### config.mk
export PLATFORM = asap7
export DESIGN_NAME = bias_activate
export DESIGN_NICKNAME = d
export VERILOG_FILES = /design/src/rtl/bias_activate.sv
export SDC_FILE = /design/constraint.sdc
export NUM_CORES = 1
export LEC_CHECK = 0
export CAP_MARGIN = 20
export CORE_AREA = 1 1 37.4 37.6
export CORNER = TC
export CTS_BUF_LIST = BUFx4_ASAP7_75t_R
export DETAILED_ROUTE_END_ITERATION = 10
export DIE_AREA = 0 0 38.4 38.6
export DONT_BUFFER_PORTS = 1
export HOLD_SLACK_MARGIN = 12.0
export PLACE_DENSITY = 0.56
export RECOVER_POWER = 25
export SYNTH_ARGS = -nofsm -noshare
export SYNTH_HDL_FRONTEND = slang
export SYNTH_SLANG_ARGS = --single-unit
export TNS_END_PERCENT = 100
### constraint.sdc
# times in ps, capacitances in fF
create_clock -name iCLK -period 550 [get_ports iCLK]
set_clock_uncertainty 5 [all_clocks]
set_input_delay 55 -clock iCLK [delete_from_list [all_inputs] [get_ports iCLK]]
set_output_delay 55 -clock iCLK [all_outputs]
set_load 0.5 [all_outputs]
### src/rtl/bias_activate.sv
`default_nettype none
// ============================================================================
// Module   : bias_activate
// Purpose  : Per-lane bias add, activation and signed saturation, with a
//            LOAD/RUN/DRAIN FSM that keeps bias updates atomic w.r.t. sums.
//            Optional ReLU activation: define BIAS_ACTIVATE_RELU_EN.
// Revision : 1.0 - initial release
// ============================================================================
module bias_activate #(
    parameter int    SIZE_A = 32,
    parameter int    SIZE_B = 32,
    parameter int    WIDTH  = 4,
    parameter string BURST  = "yes"
) (
    input  logic                                       iCLK,
    input  logic                                       iRST,
    input  logic                                       iValid_AM_B,
    output logic                                       oReady_AM_B,
    input  logic [SIZE_B*WIDTH-1:0]                    iData_AM_B,
    input  logic [SIZE_B-1:0]                          iValid_AM_WS,
    output logic [SIZE_B-1:0]                          oReady_AM_WS,
    input  logic [SIZE_B*($clog2(SIZE_A)+WIDTH)-1:0]   iData_AM_WS,
    output logic [SIZE_B-1:0]                          oValid_BM,
    input  logic [SIZE_B-1:0]                          iReady_BM,
    output logic [SIZE_B*WIDTH-1:0]                    oData_BM
);

    localparam int c_IW = $clog2(SIZE_A) + WIDTH;

    localparam int                   c_maxInt = 2**(WIDTH-1) - 1;
    localparam int                   c_minInt = -(2**(WIDTH-1));
    localparam logic signed [c_IW:0] c_satMax = c_maxInt[c_IW:0];
    localparam logic signed [c_IW:0] c_satMin = c_minInt[c_IW:0];

    localparam logic [1:0] c_stLoad  = 2'd0;
    localparam logic [1:0] c_stRun   = 2'd1;
    localparam logic [1:0] c_stDrain = 2'd2;

    logic [1:0]              r_state;
    logic [1:0]              w_stateNext;
    logic [SIZE_B*WIDTH-1:0] r_bias;
    logic [SIZE_B-1:0]       w_laneOcc;
    logic                    w_allEmpty;
    logic                    w_biasReady;
    logic                    w_laneEnable;
    logic                    w_biasXfer;

    function automatic logic [WIDTH-1:0] activate(input logic signed [c_IW:0] s);
        logic signed [c_IW:0] a;
        a = s;
`ifdef BIAS_ACTIVATE_RELU_EN
        if (s[c_IW]) a = '0;
`endif
        if (a > c_satMax)
            return c_satMax[WIDTH-1:0];
        else if (a < c_satMin)
            return c_satMin[WIDTH-1:0];
        else
            return a[WIDTH-1:0];
    endfunction

    assign w_allEmpty = ~|w_laneOcc;
    assign w_biasXfer = iValid_AM_B & w_biasReady;
    assign oReady_AM_B = w_biasReady;

    // State register
    always_ff @(posedge iCLK) begin
        if (!iRST) r_state <= c_stLoad;
        else       r_state <= w_stateNext;
    end

    // Next-state logic
    always_comb begin
        w_stateNext = r_state;
        case (r_state)
            c_stLoad:  if (w_biasXfer)  w_stateNext = c_stRun;
            c_stRun:   if (iValid_AM_B) w_stateNext = c_stDrain;
            c_stDrain: if (w_biasXfer)  w_stateNext = c_stRun;
            default:                    w_stateNext = c_stLoad;
        endcase
    end

    // Outputs depend only on registered state and lane occupancy
    always_comb begin
        w_biasReady  = 1'b0;
        w_laneEnable = 1'b0;
        case (r_state)
            c_stLoad:  w_biasReady  = 1'b1;
            c_stRun:   w_laneEnable = 1'b1;
            c_stDrain: w_biasReady  = w_allEmpty;
            default:   w_biasReady  = 1'b0;
        endcase
    end

    always_ff @(posedge iCLK) begin
        if (!iRST)           r_bias <= '0;
        else if (w_biasXfer) r_bias <= iData_AM_B;
    end

    for (genvar i = 0; i < SIZE_B; i++) begin : g_lane
        logic signed [c_IW-1:0] w_sum;
        logic        [WIDTH-1:0] w_bias;
        logic signed [c_IW:0]   w_s;
        logic        [WIDTH-1:0] w_result;
        logic                    w_inXfer;
        logic                    w_outXfer;

        assign w_sum    = iData_AM_WS[i*c_IW +: c_IW];
        assign w_bias   = r_bias[i*WIDTH +: WIDTH];
        assign w_s      = {w_sum[c_IW-1], w_sum}
                        + {{(c_IW+1-WIDTH){w_bias[WIDTH-1]}}, w_bias};
        assign w_result = activate(w_s);

        if (BURST == "yes") begin : g_skid
            logic             r_mainValid;
            logic             r_skidValid;
            logic [WIDTH-1:0] r_mainData;
            logic [WIDTH-1:0] r_skidData;

            assign oReady_AM_WS[i]           = w_laneEnable & ~r_skidValid;
            assign w_inXfer                  = iValid_AM_WS[i] & oReady_AM_WS[i];
            assign w_outXfer                 = r_mainValid & iReady_BM[i];
            assign oValid_BM[i]              = r_mainValid;
            assign oData_BM[i*WIDTH +: WIDTH] = r_mainData;
            assign w_laneOcc[i]              = r_mainValid;

            // Skid only fills while main is stalled; main empty implies skid empty
            always_ff @(posedge iCLK) begin
                if (!iRST) begin
                    r_mainValid <= 1'b0;
                    r_skidValid <= 1'b0;
                end else if (r_skidValid) begin
                    if (w_outXfer) begin
                        r_mainData  <= r_skidData;
                        r_skidValid <= 1'b0;
                    end
                end else if (r_mainValid) begin
                    if (w_inXfer && w_outXfer) begin
                        r_mainData <= w_result;
                    end else if (w_inXfer) begin
                        r_skidData  <= w_result;
                        r_skidValid <= 1'b1;
                    end else if (w_outXfer) begin
                        r_mainValid <= 1'b0;
                    end
                end else if (w_inXfer) begin
                    r_mainData  <= w_result;
                    r_mainValid <= 1'b1;
                end
            end
        end else begin : g_single
            logic             r_valid;
            logic [WIDTH-1:0] r_data;

            assign oReady_AM_WS[i]           = w_laneEnable & ~r_valid;
            assign w_inXfer                  = iValid_AM_WS[i] & oReady_AM_WS[i];
            assign w_outXfer                 = r_valid & iReady_BM[i];
            assign oValid_BM[i]              = r_valid;
            assign oData_BM[i*WIDTH +: WIDTH] = r_data;
            assign w_laneOcc[i]              = r_valid;

            always_ff @(posedge iCLK) begin
                if (!iRST) begin
                    r_valid <= 1'b0;
                end else if (w_inXfer) begin
                    r_valid <= 1'b1;
                    r_data  <= w_result;
                end else if (w_outXfer) begin
                    r_valid <= 1'b0;
                end
            end
        end
    end

endmodule
`default_nettype wire

==> results by group, run 1 <==
Power
  – Clock share of power: 22.7%
  – Leakage: 569.1 nW
  – P_sw: 1.205 mW
  – Comb power frac: 40.8%
  – Worst vdd ir: 0.001869 V
  – P_int: 2.453 mW
  – Power Density: 5555 nW/um^2
  – Switching share of power: 32.94%
  – Seq pwr share: 36.5%

Status
  – Status: finished clean

Logic synthesis
  – Mapped Cells: 4,358
  – Netlist cell types: 47
  – Most used DFF post-synth: DFFHQNx1
  – Synth Cell Area: 525.9 sq um
  – Largest cells by area after synthesis: DFFHQNx1 25%, OA21x2 6.4%, XNOR2x2 6.0%
  – Synth top area share: 24.95%
  – Ys async rst share: 0%
  – Synthesized flop and latch total: 450
  – Syn_area_per_cell: 0.1207 sq um
  – Seq/Total Area, Yosys: 24.95%
  – Post-Syn Nets: 4,916
  – Syn. warnings: 1
  – Leading area contributor after synthesis: DFFHQNx1

Detailed routing
  – Routed vias: 47,929
  – WL/cell: 2.523 microns
  – Via density: 7.572
  – DRC: 0
  – Router iterations before antenna repair: 5
  – Routed WL: 15.97 mm
  – Final ANT Viol Nets: 0
  – Drt initial violations: 878

Worst setup path
  – Crit path launch type: flop
  – Reg2Reg Depth: 18
  – Worst-path fanout max: 4
  – Worst EP required: 654 ps
  – R2r startpoint: r_bias[61]$_SDFFE_PN0P_
  – Crit Path Category: flop to flop
  – Crit path launch: r_bias[61]$_SDFFE_PN0P_
  – Critical path data arrival time: 647 ps
  – Crit path capture type: flop

Floorplan
  – Core ar.: 1325 sq um
  – Die area: 1482 sq um
  – Starting Density: 39.70%
  – Row cnt: 135
  – Chip height: 38.60 microns
  – I/O Pins: 676
  – Die W: 38.40 microns

STA
  – Unrepaired setup endpoints after global routing: yes
  – Max Slew Vio Count: 0
  – F_max: 1.841 GHz
  – Fin. Hold Viols: 0
  – Rel. slew slack: 26.71%
  – Final hold slack: 26.40 ps
  – Fin crit period: 543.3 ps
  – Count of final setup violators: 0
  – Final period util: 98.78%
  – Slew @ Worst Pin: 234.5 ps

Global route
  – Largest net degree at the start of global routing: 121
  – Total global routing overflow: 0
  – Tot GR Track Use: 11.75%
  – Number of global-route vias before repair: 40,123
  – First-pass GRT wire length: 22.17 mm

Clock tree
  – CTS sink cnt: 450
  – Clk slew on worst S/H paths: 18 ps
  – Total CTS buffers: 91
  – Buffer depth of the longest clock path: 3
  – CTS tree: built
  – Worst-skew pair later-pin latency: 118 ps
  – CTS HTree Levels: 3
  – Root buffer cell: BUFx4

Job
  – Max-Cap Viols: 0

Placement
  – Placed Cells: 4,481
  – GP Congestion: 0.5848
  – Buffers added on ports: 0
  – Cell Area, Placed: 520.1 sq um
  – DP HPWL: 10.97 mm

Min path
  – Worst Hold Depth: 6
  – Worst min-delay path class: input pin to flop
  – Hold path startpoint: iData_AM_WS[33]

Cells and area
  – Post-route insts no fill: 6,330
  – Area Growth Syn to Fin: 25.24%
  – Share of layout cells above drive strength 1: 51.07%
  – Filler cell count: 6,948
  – Nets: 6,486
  – ANT cells: 0
  – Fin area: 658.6 sq um
## through the flow
stage / power, mW / setup TNS (ps) / worst slack [ps] / util, %
final: 3.659 / 0 / 6.705 / 49.72
after floorplan: 2.377 / 0 / 27.27 / -
after global routing: 3.794 / -11.36 / -8.883 / 49.72
after detailed placement: 2.496 / 0 / 17.13 / 39.26
after global placement: 2.495 / 0 / 16.63 / 39.26
after CTS: 3.517 / 0 / 5.154 / 45.52
## flip-flops by register name, indices dropped and copies added, names as in the netlist
| register | cells |
|---|---|
| r_bias | 128 |
| r_state | 2 |
| g_lane.g_skid.r_skidData | 128 |
| g_lane.g_skid.r_skidValid | 32 |
| g_lane.g_skid.r_mainValid | 32 |
| g_lane.g_skid.r_mainData | 128 |
## what timing repair did
action	CTS	global route
setup buffers	0	12
endpoints found under the hold margin	450	369
hold buffers	930	750
setup endpoints to repair	0	14
## cells in the final DEF, fill, tap and decap left out, types with 58 or more instances in the layout
| cell type | n |
|---|---|
| AND3x1 | 244 |
| BUFx4 | 127 |
| OR3x1 | 87 |
| OA211x2 | 260 |
| OR5x1 | 58 |
| AOI21x1 | 93 |
| DFFHQNx1 | 450 |
| AND4x1 | 69 |
| NAND2x1 | 273 |
| XOR2x2 | 65 |
| OA21x2 | 330 |
| INVx1 | 669 |
| OR4x1 | 66 |
| AND2x2 | 66 |
| NOR2x1 | 128 |
| BUFx2 | 1679 |
| XNOR2x2 | 196 |
| OAI21x1 | 80 |
| FAx1 | 75 |
| AO21x1 | 334 |
## path summary, 6_finish.rpt
kind | slack, ps | endpoint
hold / removal | 26 | g_lane[3].g_skid.r_mainData[0]$_DFFE_PP_
setup / recovery | 7 | g_lane[15].g_skid.r_skidData[0]$_DFFE_PP_
hold reg to reg | 48 | g_lane[15].g_skid.r_mainData[1]$_DFFE_PP_
setup reg to reg | 7 | g_lane[15].g_skid.r_skidData[0]$_DFFE_PP_
## layer usage
metal | track usage [%] | wire length, microns | vias up
M1 | - | - | 18369
M2 | 24.83 | 5549 | 25839
M3 | 22.93 | 7429 | 3050
M4 | 6.128 | 2171 | 663
M5 | 3.728 | 819 | 6
M6 | 0.03723 | 0 | 2
M7 | 0.07856 | 2 | -
## layout make-up
class,instances,area (sq um),area share [%]
Multi-Input combinational cell,2960,344.7,52.33
Sequential cell,450,131.2,19.92
Timing Repair Buffer,1731,127.4,19.34
Inverter,694,30.72,4.664
Clock buffer,127,12.96,1.968
Tap cell,338,9.856,1.496
Clock inverter,30,1.852,0.2811
## power groups by stage
stage / Sequential [mW] / Clock, mW / Combinational (mW)
detailed placement: 1.37 / 0 / 1.13
global route: 1.34 / 0.883 / 1.57
floorplan: 1.34 / 0 / 1.04
CTS: 1.34 / 0.841 / 1.34
finish: 1.34 / 0.830 / 1.49
global placement: 1.37 / 0 / 1.13
## synth_stat cells, types with 17 or more instances
cell type / count
AND2x2: 66
AND3x1: 244
AND4x1: 69
AND5x1: 48
AO211x2: 25
AO21x1: 334
AO22x1: 29
AO31x2: 26
AO32x1: 17
AOI211x1: 33
AOI21x1: 93
AOI221x1: 43
AOI22x1: 35
BUFx2: 218
BUFx3: 29
DFFHQNx1: 450
FAx1: 75
INVx1: 671
INVx2: 23
MAJx2: 43
NAND2x1: 273
NAND3x1: 29
NOR2x1: 128
OA211x2: 260
OA21x2: 330
OA22x2: 21
OA31x2: 30
OAI21x1: 80
OAI22x1: 43
OR2x2: 50
OR3x1: 87
OR4x1: 66
OR5x1: 58
XNOR2x2: 196
XOR2x2: 65
## kinds of logic after synthesis
group,after synthesis,synth area share [%]
and+or+nand+nor,1136,20.50
xor gates and xnor gates,261,7.959
adders and majority gates,118,3.984
buffers and inverters,948,9.512
AOI/OAI and AO/OA,1445,33.10
DFF,450,24.95
## worst max-delay path, cell delays in order (launching register included)
cell	delay (ps)
DFFHQNx1	69
INVx1	23
AOI22x1	18
AO21x1	29
MAJx2	31
FAx1	44
NOR3x1	31
NAND2x1	16
AO21x1	23
OAI21x1	16
FAx1	50
BUFx3	27
NOR2x1	10
AND3x1	26
AND4x1	35
OAI21x1	11
BUFx2	25
OA22x2	26
BUFx2	18
Power figures use the tool's default switching activity.
==> inputs of run 2 (changes only) <==
--- a/config.mk
+++ b/config.mk
@@ -13,8 +13,7 @@
 export DIE_AREA = 0 0 38.4 38.6
 export DONT_BUFFER_PORTS = 1
 export HOLD_SLACK_MARGIN = 12.0
-export PLACE_DENSITY = 0.56
-export RECOVER_POWER = 25
+export PLACE_DENSITY = 0.6
 export SYNTH_ARGS = -nofsm -noshare
 export SYNTH_HDL_FRONTEND = slang
 export SYNTH_SLANG_ARGS = --single-unit
==> run 2 against run 1 <==
Final cell count down 0.62%. Wire length hardly changed. Hold slack got worse by 1.7 ps. Clock power shrank 3.1%. Setup slack gained 3.6 ps. First-iteration DRC count rose by 6.2%. Critical endpoint is now g_lane[20].g_skid.r_mainData[2]$_DFFE_PP_. Largest cell class unchanged. Highest routed layer unchanged.
==> results by group, run 2 (synthesis results as in run 1) <==
Detailed routing
  – Routed vias: 47,685
  – Drt initial violations: 932
  – WL/cell: 2.538 microns
  – DRC: 0
  – Routed WL: 15.96 mm
  – Router iterations before antenna repair: 4
  – Final ANT Viol Nets: 0
  – Via density: 7.580

Worst setup path
  – R2r startpoint: r_bias[80]$_SDFFE_PN0P_
  – Cell Chain, Critical Path: INVx1 -> AOI22x1 -> AO21x1 -> MAJx2 -> FAx1 -> OR4x1 -> AO21x1 -> OAI21x1 -> FAx1 -> BUFx3 -> NOR2x1 -> AND3x1 -> AND4x1 -> OA21x2 -> OA21x2 -> BUFx2 -> OAI22x1 -> BUFx2
  – Worst EP required: 655 ps
  – Reg2reg end: g_lane[20].g_skid.r_mainData[2]$_DFFE_PP_
  – Buffers & Inverters on Critical Path: 4
  – Crit Path Category: flop to flop
  – Worst-path fanout max: 5
  – Crit path capture type: flop
  – Critical path data arrival time: 644 ps
  – CP top delay family: compound AO/OA/AOI/OAI gates
  – CP max stage delay: 56 ps
  – Reg2Reg Setup Slack: 10 ps
  – Crit path launch type: flop
  – Reg2Reg Depth: 18
  – Critical path's slowest cell: FAx1

Min path
  – Hold EP: g_lane[17].g_skid.r_mainData[1]$_DFFE_PP_
  – Worst Hold Depth: 5
  – Hold path startpoint: iData_AM_WS[160]
  – Worst min-delay path class: input pin to flop

Cells and area
  – Commonest non-fill, non-tap cell in the layout: BUFx2
  – Largest regs: g_lane.g_skid.r_mainData (128), g_lane.g_skid.r_skidData (128), r_bias (128)
  – Share of layout cells above drive strength 1: 50.76%
  – Most frequent cells in the layout: 1,646 x BUFx2, 669 x INVx1, 449 x DFFHQNx1
  – Filler cell count: 6,784
  – Final core occ: 49.48%
  – Area Growth Syn to Fin: 24.64%
  – ANT cells: 0
  – Nets: 6,451

Power
  – P_sw: 1.202 mW
  – P_int: 2.421 mW
  – Power Density: 5528 nW/um^2
  – Leakage: 565.4 nW
  – Worst vdd ir: 0.002286 V
  – Comb power frac: 40.9%
  – Clock share of power: 22.2%
  – Seq pwr share: 36.9%
  – Switching share of power: 33.16%

Floorplan
  – Core ar.: 1325 sq um
  – Starting Density: 39.70%
  – Row cnt: 135
  – Die area: 1482 sq um
  – Die W: 38.40 microns
  – Chip height: 38.60 microns
  – I/O Pins: 676

Status
  – Status: finished clean

STA
  – Fin. Hold Viols: 0
  – Final period util: 98.12%
  – Max Slew Vio Count: 0
  – Count of final setup violators: 0
  – Final hold slack: 24.71 ps
  – Fin crit period: 539.7 ps
  – Rel. slew slack: 26.77%
  – F_max: 1.853 GHz
  – Slew @ Worst Pin: 234.3 ps

Clock tree
  – Total CTS buffers: 89
  – CTS tree: built
  – CTS HTree Levels: 3
  – Worst-skew pair later-pin latency: 118 ps
  – Root buffer cell: BUFx4
  – Clk slew on worst S/H paths: 18 ps
  – Buffer depth of the longest clock path: 3
  – CTS sink cnt: 450

Global route
  – Total global routing overflow: 0
  – Largest net degree at the start of global routing: 144
  – Tot GR Track Use: 11.84%
  – Number of global-route vias before repair: 40,259
  – First-pass GRT wire length: 22.28 mm

Placement
  – Buffers added on ports: 0
  – DP HPWL: 10.87 mm
  – GP Congestion: 0.5923

Job
  – Max-Cap Viols: 0
==> run 2: cell types whose count changed in the layout (fill, tap and decap cells not counted), moves of 3 or more <==
cell / change
INVx2: +4
BUFx4: -8
INVx3: -3
BUFx2: -33
==> run 2: worst max-delay path by stage <==
stage	from	to	cells after the start
final	r_bias[80]$_SDFFE_PN0P_	g_lane[20].g_skid.r_mainData[2]$_DFFE_PP_	18
after global routing	r_bias[37]$_SDFFE_PN0P_	g_lane[9].g_skid.r_mainData[0]$_DFFE_PP_	17
after CTS	r_bias[81]$_SDFFE_PN0P_	g_lane[20].g_skid.r_mainData[2]$_DFFE_PP_	17
after detailed placement	r_bias[20]$_SDFFE_PN0P_	g_lane[5].g_skid.r_mainData[1]$_DFFE_PP_	17
after global placement	r_bias[20]$_SDFFE_PN0P_	g_lane[5].g_skid.r_mainData[1]$_DFFE_PP_	17
after floorplan	r_bias[20]$_SDFFE_PN0P_	g_lane[5].g_skid.r_mainData[1]$_DFFE_PP_	17
==> run 2: cell type report <==
| class | instances | area, sq um | share of cell area [%] |
|---|---|---|---|
| clock buffers | 119 | 12.15 | 1.853 |
| clock inverters | 32 | 1.954 | 0.2980 |
| inverters | 694 | 30.72 | 4.686 |
| multi-input cells | 2960 | 344.7 | 52.58 |
| flip-flops and latches | 450 | 131.2 | 20.02 |
| well taps | 338 | 9.856 | 1.504 |
| repair buffers | 1698 | 124.9 | 19.06 |
==> run 2: worst register-to-register path, stage delays in order (launching register included) <==
cell	delay, ps
DFFHQNx1	55
INVx1	23
AOI22x1	23
AO21x1	28
MAJx2	31
FAx1	45
OR4x1	31
AO21x1	21
OAI21x1	15
FAx1	56
BUFx3	26
NOR2x1	10
AND3x1	26
AND4x1	36
OA21x2	29
OA21x2	23
BUFx2	18
OAI22x1	11
BUFx2	22
==> run 2: layer usage <==
metal / vias up / global-route usage [%] / wire length [microns]
M4: 634 / 6.292 / 2222
M1: 18293 / - / -
M6: 4 / 0.03723 / 5
M3: 3211 / 22.87 / 7455
M2: 25535 / 24.20 / 5275
M7: - / 0.09727 / 16
M5: 8 / 4.864 / 988
==> run 2: through the flow <==
stage | TNS, ps | power (mW) | cells | setup WS, ps | area, sq um
2_1_floorplan | 0 | 2.377 | 4358 | 27.27 | 525.9
3_3_place_gp | 0 | 2.486 | 4474 | 14.64 | 519.6
3_5_place_dp | 0 | 2.490 | 4474 | 12.63 | 519.6
4_1_cts | 0 | 3.485 | 5552 | 4.530 | 601.3
5_1_grt | -8.427 | 3.758 | 6291 | -4.094 | 655.5
6_report | 0 | 3.623 | 6291 | 10.31 | 655.5
==> run 2: what timing repair did <==
item | in CTS | in global routing
setup buffers | 0 | 19
hold buffers | 927 | 720
endpoints found under the setup margin | 0 | 25
hold endpoints to repair | 450 | 367
==> run 2: power by group through the flow <==
stage	logic, mW	clock network [mW]	registers, mW
finish	1.48	0.804	1.34
global route	1.56	0.857	1.34
detailed placement	1.12	0	1.37
floorplan	1.04	0	1.34
CTS	1.33	0.814	1.34
global placement	1.12	0	1.37
==> inputs of run 3 (changes only) <==
--- a/config.mk
+++ b/config.mk
@@ -8,10 +8,11 @@
 export CAP_MARGIN = 20
 export CORE_AREA = 1 1 37.4 37.6
 export CORNER = TC
-export CTS_BUF_LIST = BUFx4_ASAP7_75t_R
+export CTS_BUF_LIST = BUFx8_ASAP7_75t_R BUFx16f_ASAP7_75t_R
 export DETAILED_ROUTE_END_ITERATION = 10
 export DIE_AREA = 0 0 38.4 38.6
 export DONT_BUFFER_PORTS = 1
+export GPL_TIMING_DRIVEN = 0
 export HOLD_SLACK_MARGIN = 12.0
 export PLACE_DENSITY = 0.6
 export SYNTH_ARGS = -nofsm -noshare
==> constraint.sdc (replaced) <==
# times in ps, capacitances in fF
create_clock -name iCLK -period 683 [get_ports iCLK]
set_clock_uncertainty 5 [all_clocks]
set_input_delay 68.3 -clock iCLK [delete_from_list [all_inputs] [get_ports iCLK]]
set_output_delay 68.3 -clock iCLK [all_outputs]
set_load 0.5 [all_outputs]
==> run 3 against run 2 <==
Flip-flop and latch count is the same. Register-to-register slack gained 110 ps. Hold slack got worse by 8.5 ps. Critical path depth shrank 1. Maximum frequency decreased by 4.9%.
==> results by group, run 3 (synthesis results as in run 1) <==
Status
  – Status: finished clean

Cells and area
  – Largest regs: g_lane.g_skid.r_mainData (128), g_lane.g_skid.r_skidData (128), r_bias (128)
  – Area Growth Syn to Fin: 16.28%
  – Filler cell count: 6,859
  – Commonest non-fill, non-tap cell in the layout: BUFx2
  – Share of layout cells above drive strength 1: 44.36%
  – Nets: 5,808
  – Post-route insts no fill: 5,611
  – Most frequent cells in the layout: 1,078 x BUFx2, 671 x INVx1, 450 x DFFHQNx1
  – Fin area: 611.6 sq um
  – ANT cells: 0

Worst setup path
  – R2r startpoint: r_bias[65]$_SDFFE_PN0P_
  – Cell Chain, Critical Path: INVx1 -> AOI22x1 -> AO21x1 -> MAJx2 -> FAx1 -> NOR3x1 -> NAND2x1 -> AO21x1 -> OAI21x1 -> FAx1 -> NOR2x1 -> AND3x1 -> AND4x1 -> OA21x2 -> OA21x2 -> OAI22x1 -> BUFx2
  – CP top delay family: adder cells
  – Worst-path fanout max: 4
  – Critical path data arrival time: 667 ps
  – Buffers & Inverters on Critical Path: 2
  – Crit path capture type: flop
  – Critical path's slowest cell: FAx1
  – Crit path launch: r_bias[65]$_SDFFE_PN0P_
  – Crit Path Category: flop to flop
  – Crit path launch type: flop
  – CP max stage delay: 82 ps
  – Worst EP required: 783 ps

Power
  – Leakage: 517.9 nW
  – Worst vdd ir: 0.002464 V
  – Power Density: 4633 nW/um^2

STA
  – Rel. slew slack: 57.54%
  – Count of final setup violators: 0
  – Final setup margin: 115.3 ps
  – Max Slew Vio Count: 0
  – Slew @ Worst Pin: 135.9 ps
  – Final period util: 83.11%
  – F_max: 1.762 GHz
  – Fin. Hold Viols: 0
  – Final hold slack: 16.23 ps
  – Fin crit period: 567.7 ps
  – Unrepaired setup endpoints after global routing: no
  – Fin Setup TNS: 0 ps

Placement
  – Placement Setup Slack: 124.4 ps
  – DP HPWL: 12.21 mm
  – Buffers added on ports: 0
  – Placed Cells: 4,696
  – GP Congestion: 0.5898
  – Cell Area, Placed: 535.8 sq um

Floorplan
  – Die area: 1482 sq um
  – Starting Density: 39.70%
  – Die W: 38.40 microns
  – Core ar.: 1325 sq um
  – Chip height: 38.60 microns
  – Row cnt: 135
  – I/O Pins: 676

Min path
  – Hold path startpoint: iData_AM_WS[161]
  – Worst min-delay path class: input pin to flop

Clock tree
  – Total CTS buffers: 30
  – Root buffer cell: BUFx8
  – CTS HTree Levels: 1
  – Hold-fix buffer count after cts: 858
  – # Post-CTS Setup Buffers: 0
  – CTS tree: built
  – Clk slew on worst S/H paths: 18 ps
  – Buffer depth of the longest clock path: 3
  – Worst-skew pair later-pin latency: 111 ps
  – CTS sink cnt: 450
  – Post-cts sizing count: 0

Global route
  – Largest net degree at the start of global routing: 22
  – Tot GR Track Use: 12.35%
  – First-pass GRT wire length: 23.08 mm
  – Total global routing overflow: 0
  – Number of global-route vias before repair: 40,170

Detailed routing
  – Routed WL: 15.92 mm
  – M3 wire length: 7.353 mm
  – WL/cell: 2.837 microns
  – Via density: 7.922
  – DRC: 0
  – Drt initial violations: 995
  – Final ANT Viol Nets: 0
  – Router iterations before antenna repair: 4
  – M2 WL: 5.812 mm
  – M4 WL: 1.842 mm
  – Routed vias: 44,452

Job
  – Max-Cap Viols: 0
[run 3: cell count changes in the layout (fill, tap and decap cells not counted), moves of 4 or more]
cell | before | now
BUFx2 | 1646 | 1078
BUFx4 | 119 | 0
BUFx16f | 0 | 30
INVx2 | 54 | 28
BUFx3 | 47 | 29
BUFx8 | 1 | 7
INVx3 | 0 | 5
BUFx4f | 0 | 4
[run 3: cell type report]
cell class / instances / area [sq um] / share of cell area, %
clock buffers: 37 / 10.85 / 1.774
multi-input cells: 2960 / 344.7 / 56.36
flip-flops and latches: 450 / 131.2 / 21.46
plain buffers: 254 / 19.33 / 3.161
repair buffers: 860 / 62.69 / 10.25
clock inverters: 18 / 2.245 / 0.3671
inverters: 694 / 30.69 / 5.018
well taps: 338 / 9.856 / 1.612
[run 3: through the flow]
| stage | util (%) | power, mW |
|---|---|---|
| 3_3_place_gp | 40.45 | 2.055 |
| 3_5_place_dp | 40.45 | 2.058 |
| 6_report | 46.17 | 2.834 |
| 4_1_cts | 46.16 | 2.843 |
| 2_1_floorplan | - | 1.914 |
| 5_1_grt | 46.17 | 2.924 |
[run 3: final timing paths]
path | to | slack (ps) | cells past startpoint
min | g_lane[17].g_skid.r_skidData[0]$_DFFE_PP_ | 16 | 4
max reg2reg | g_lane[16].g_skid.r_mainData[0]$_DFFE_PP_ | 115 | 17
max | g_lane[16].g_skid.r_mainData[0]$_DFFE_PP_ | 115 | 17
min reg2reg | g_lane[17].g_skid.r_skidData[1]$_DFFE_PP_ | 47 | 1
[run 3: power by group]
| part | total (mW) | switching (mW) | internal [mW] |
|---|---|---|---|
| sequential | 1.07 | 0.0866 | 0.981 |
| combinational | 1.09 | 0.542 | 0.548 |
| clock | 0.675 | 0.325 | 0.350 |
[run 3: per-layer routing]
| layer | vias to the layer above | share of wire (%) | track usage (%) |
|---|---|---|---|
| M2 | 24255 | 37 | 27.04 |
| M1 | 16970 | - | - |
| M5 | 6 | 5.7 | 3.886 |
| M6 | 0 | 0.044 | 0 |
| M7 | - | 0 | 0 |
| M4 | 522 | 12 | 4.926 |
| M3 | 2699 | 46 | 24.56 |
[run 3: worst reg2reg max path, delay by kind of cell (launching register included)]
| kind | cells | stage delay (ps) |
|---|---|---|
| adder cells (fa/ha/maj) | 3 | 159 |
| AND/OR/NAND/NOR | 5 | 142 |
| buffers and inverters | 2 | 45 |
| flip-flops | 1 | 68 |
| AO/OA/AOI/OAI | 7 | 147 |
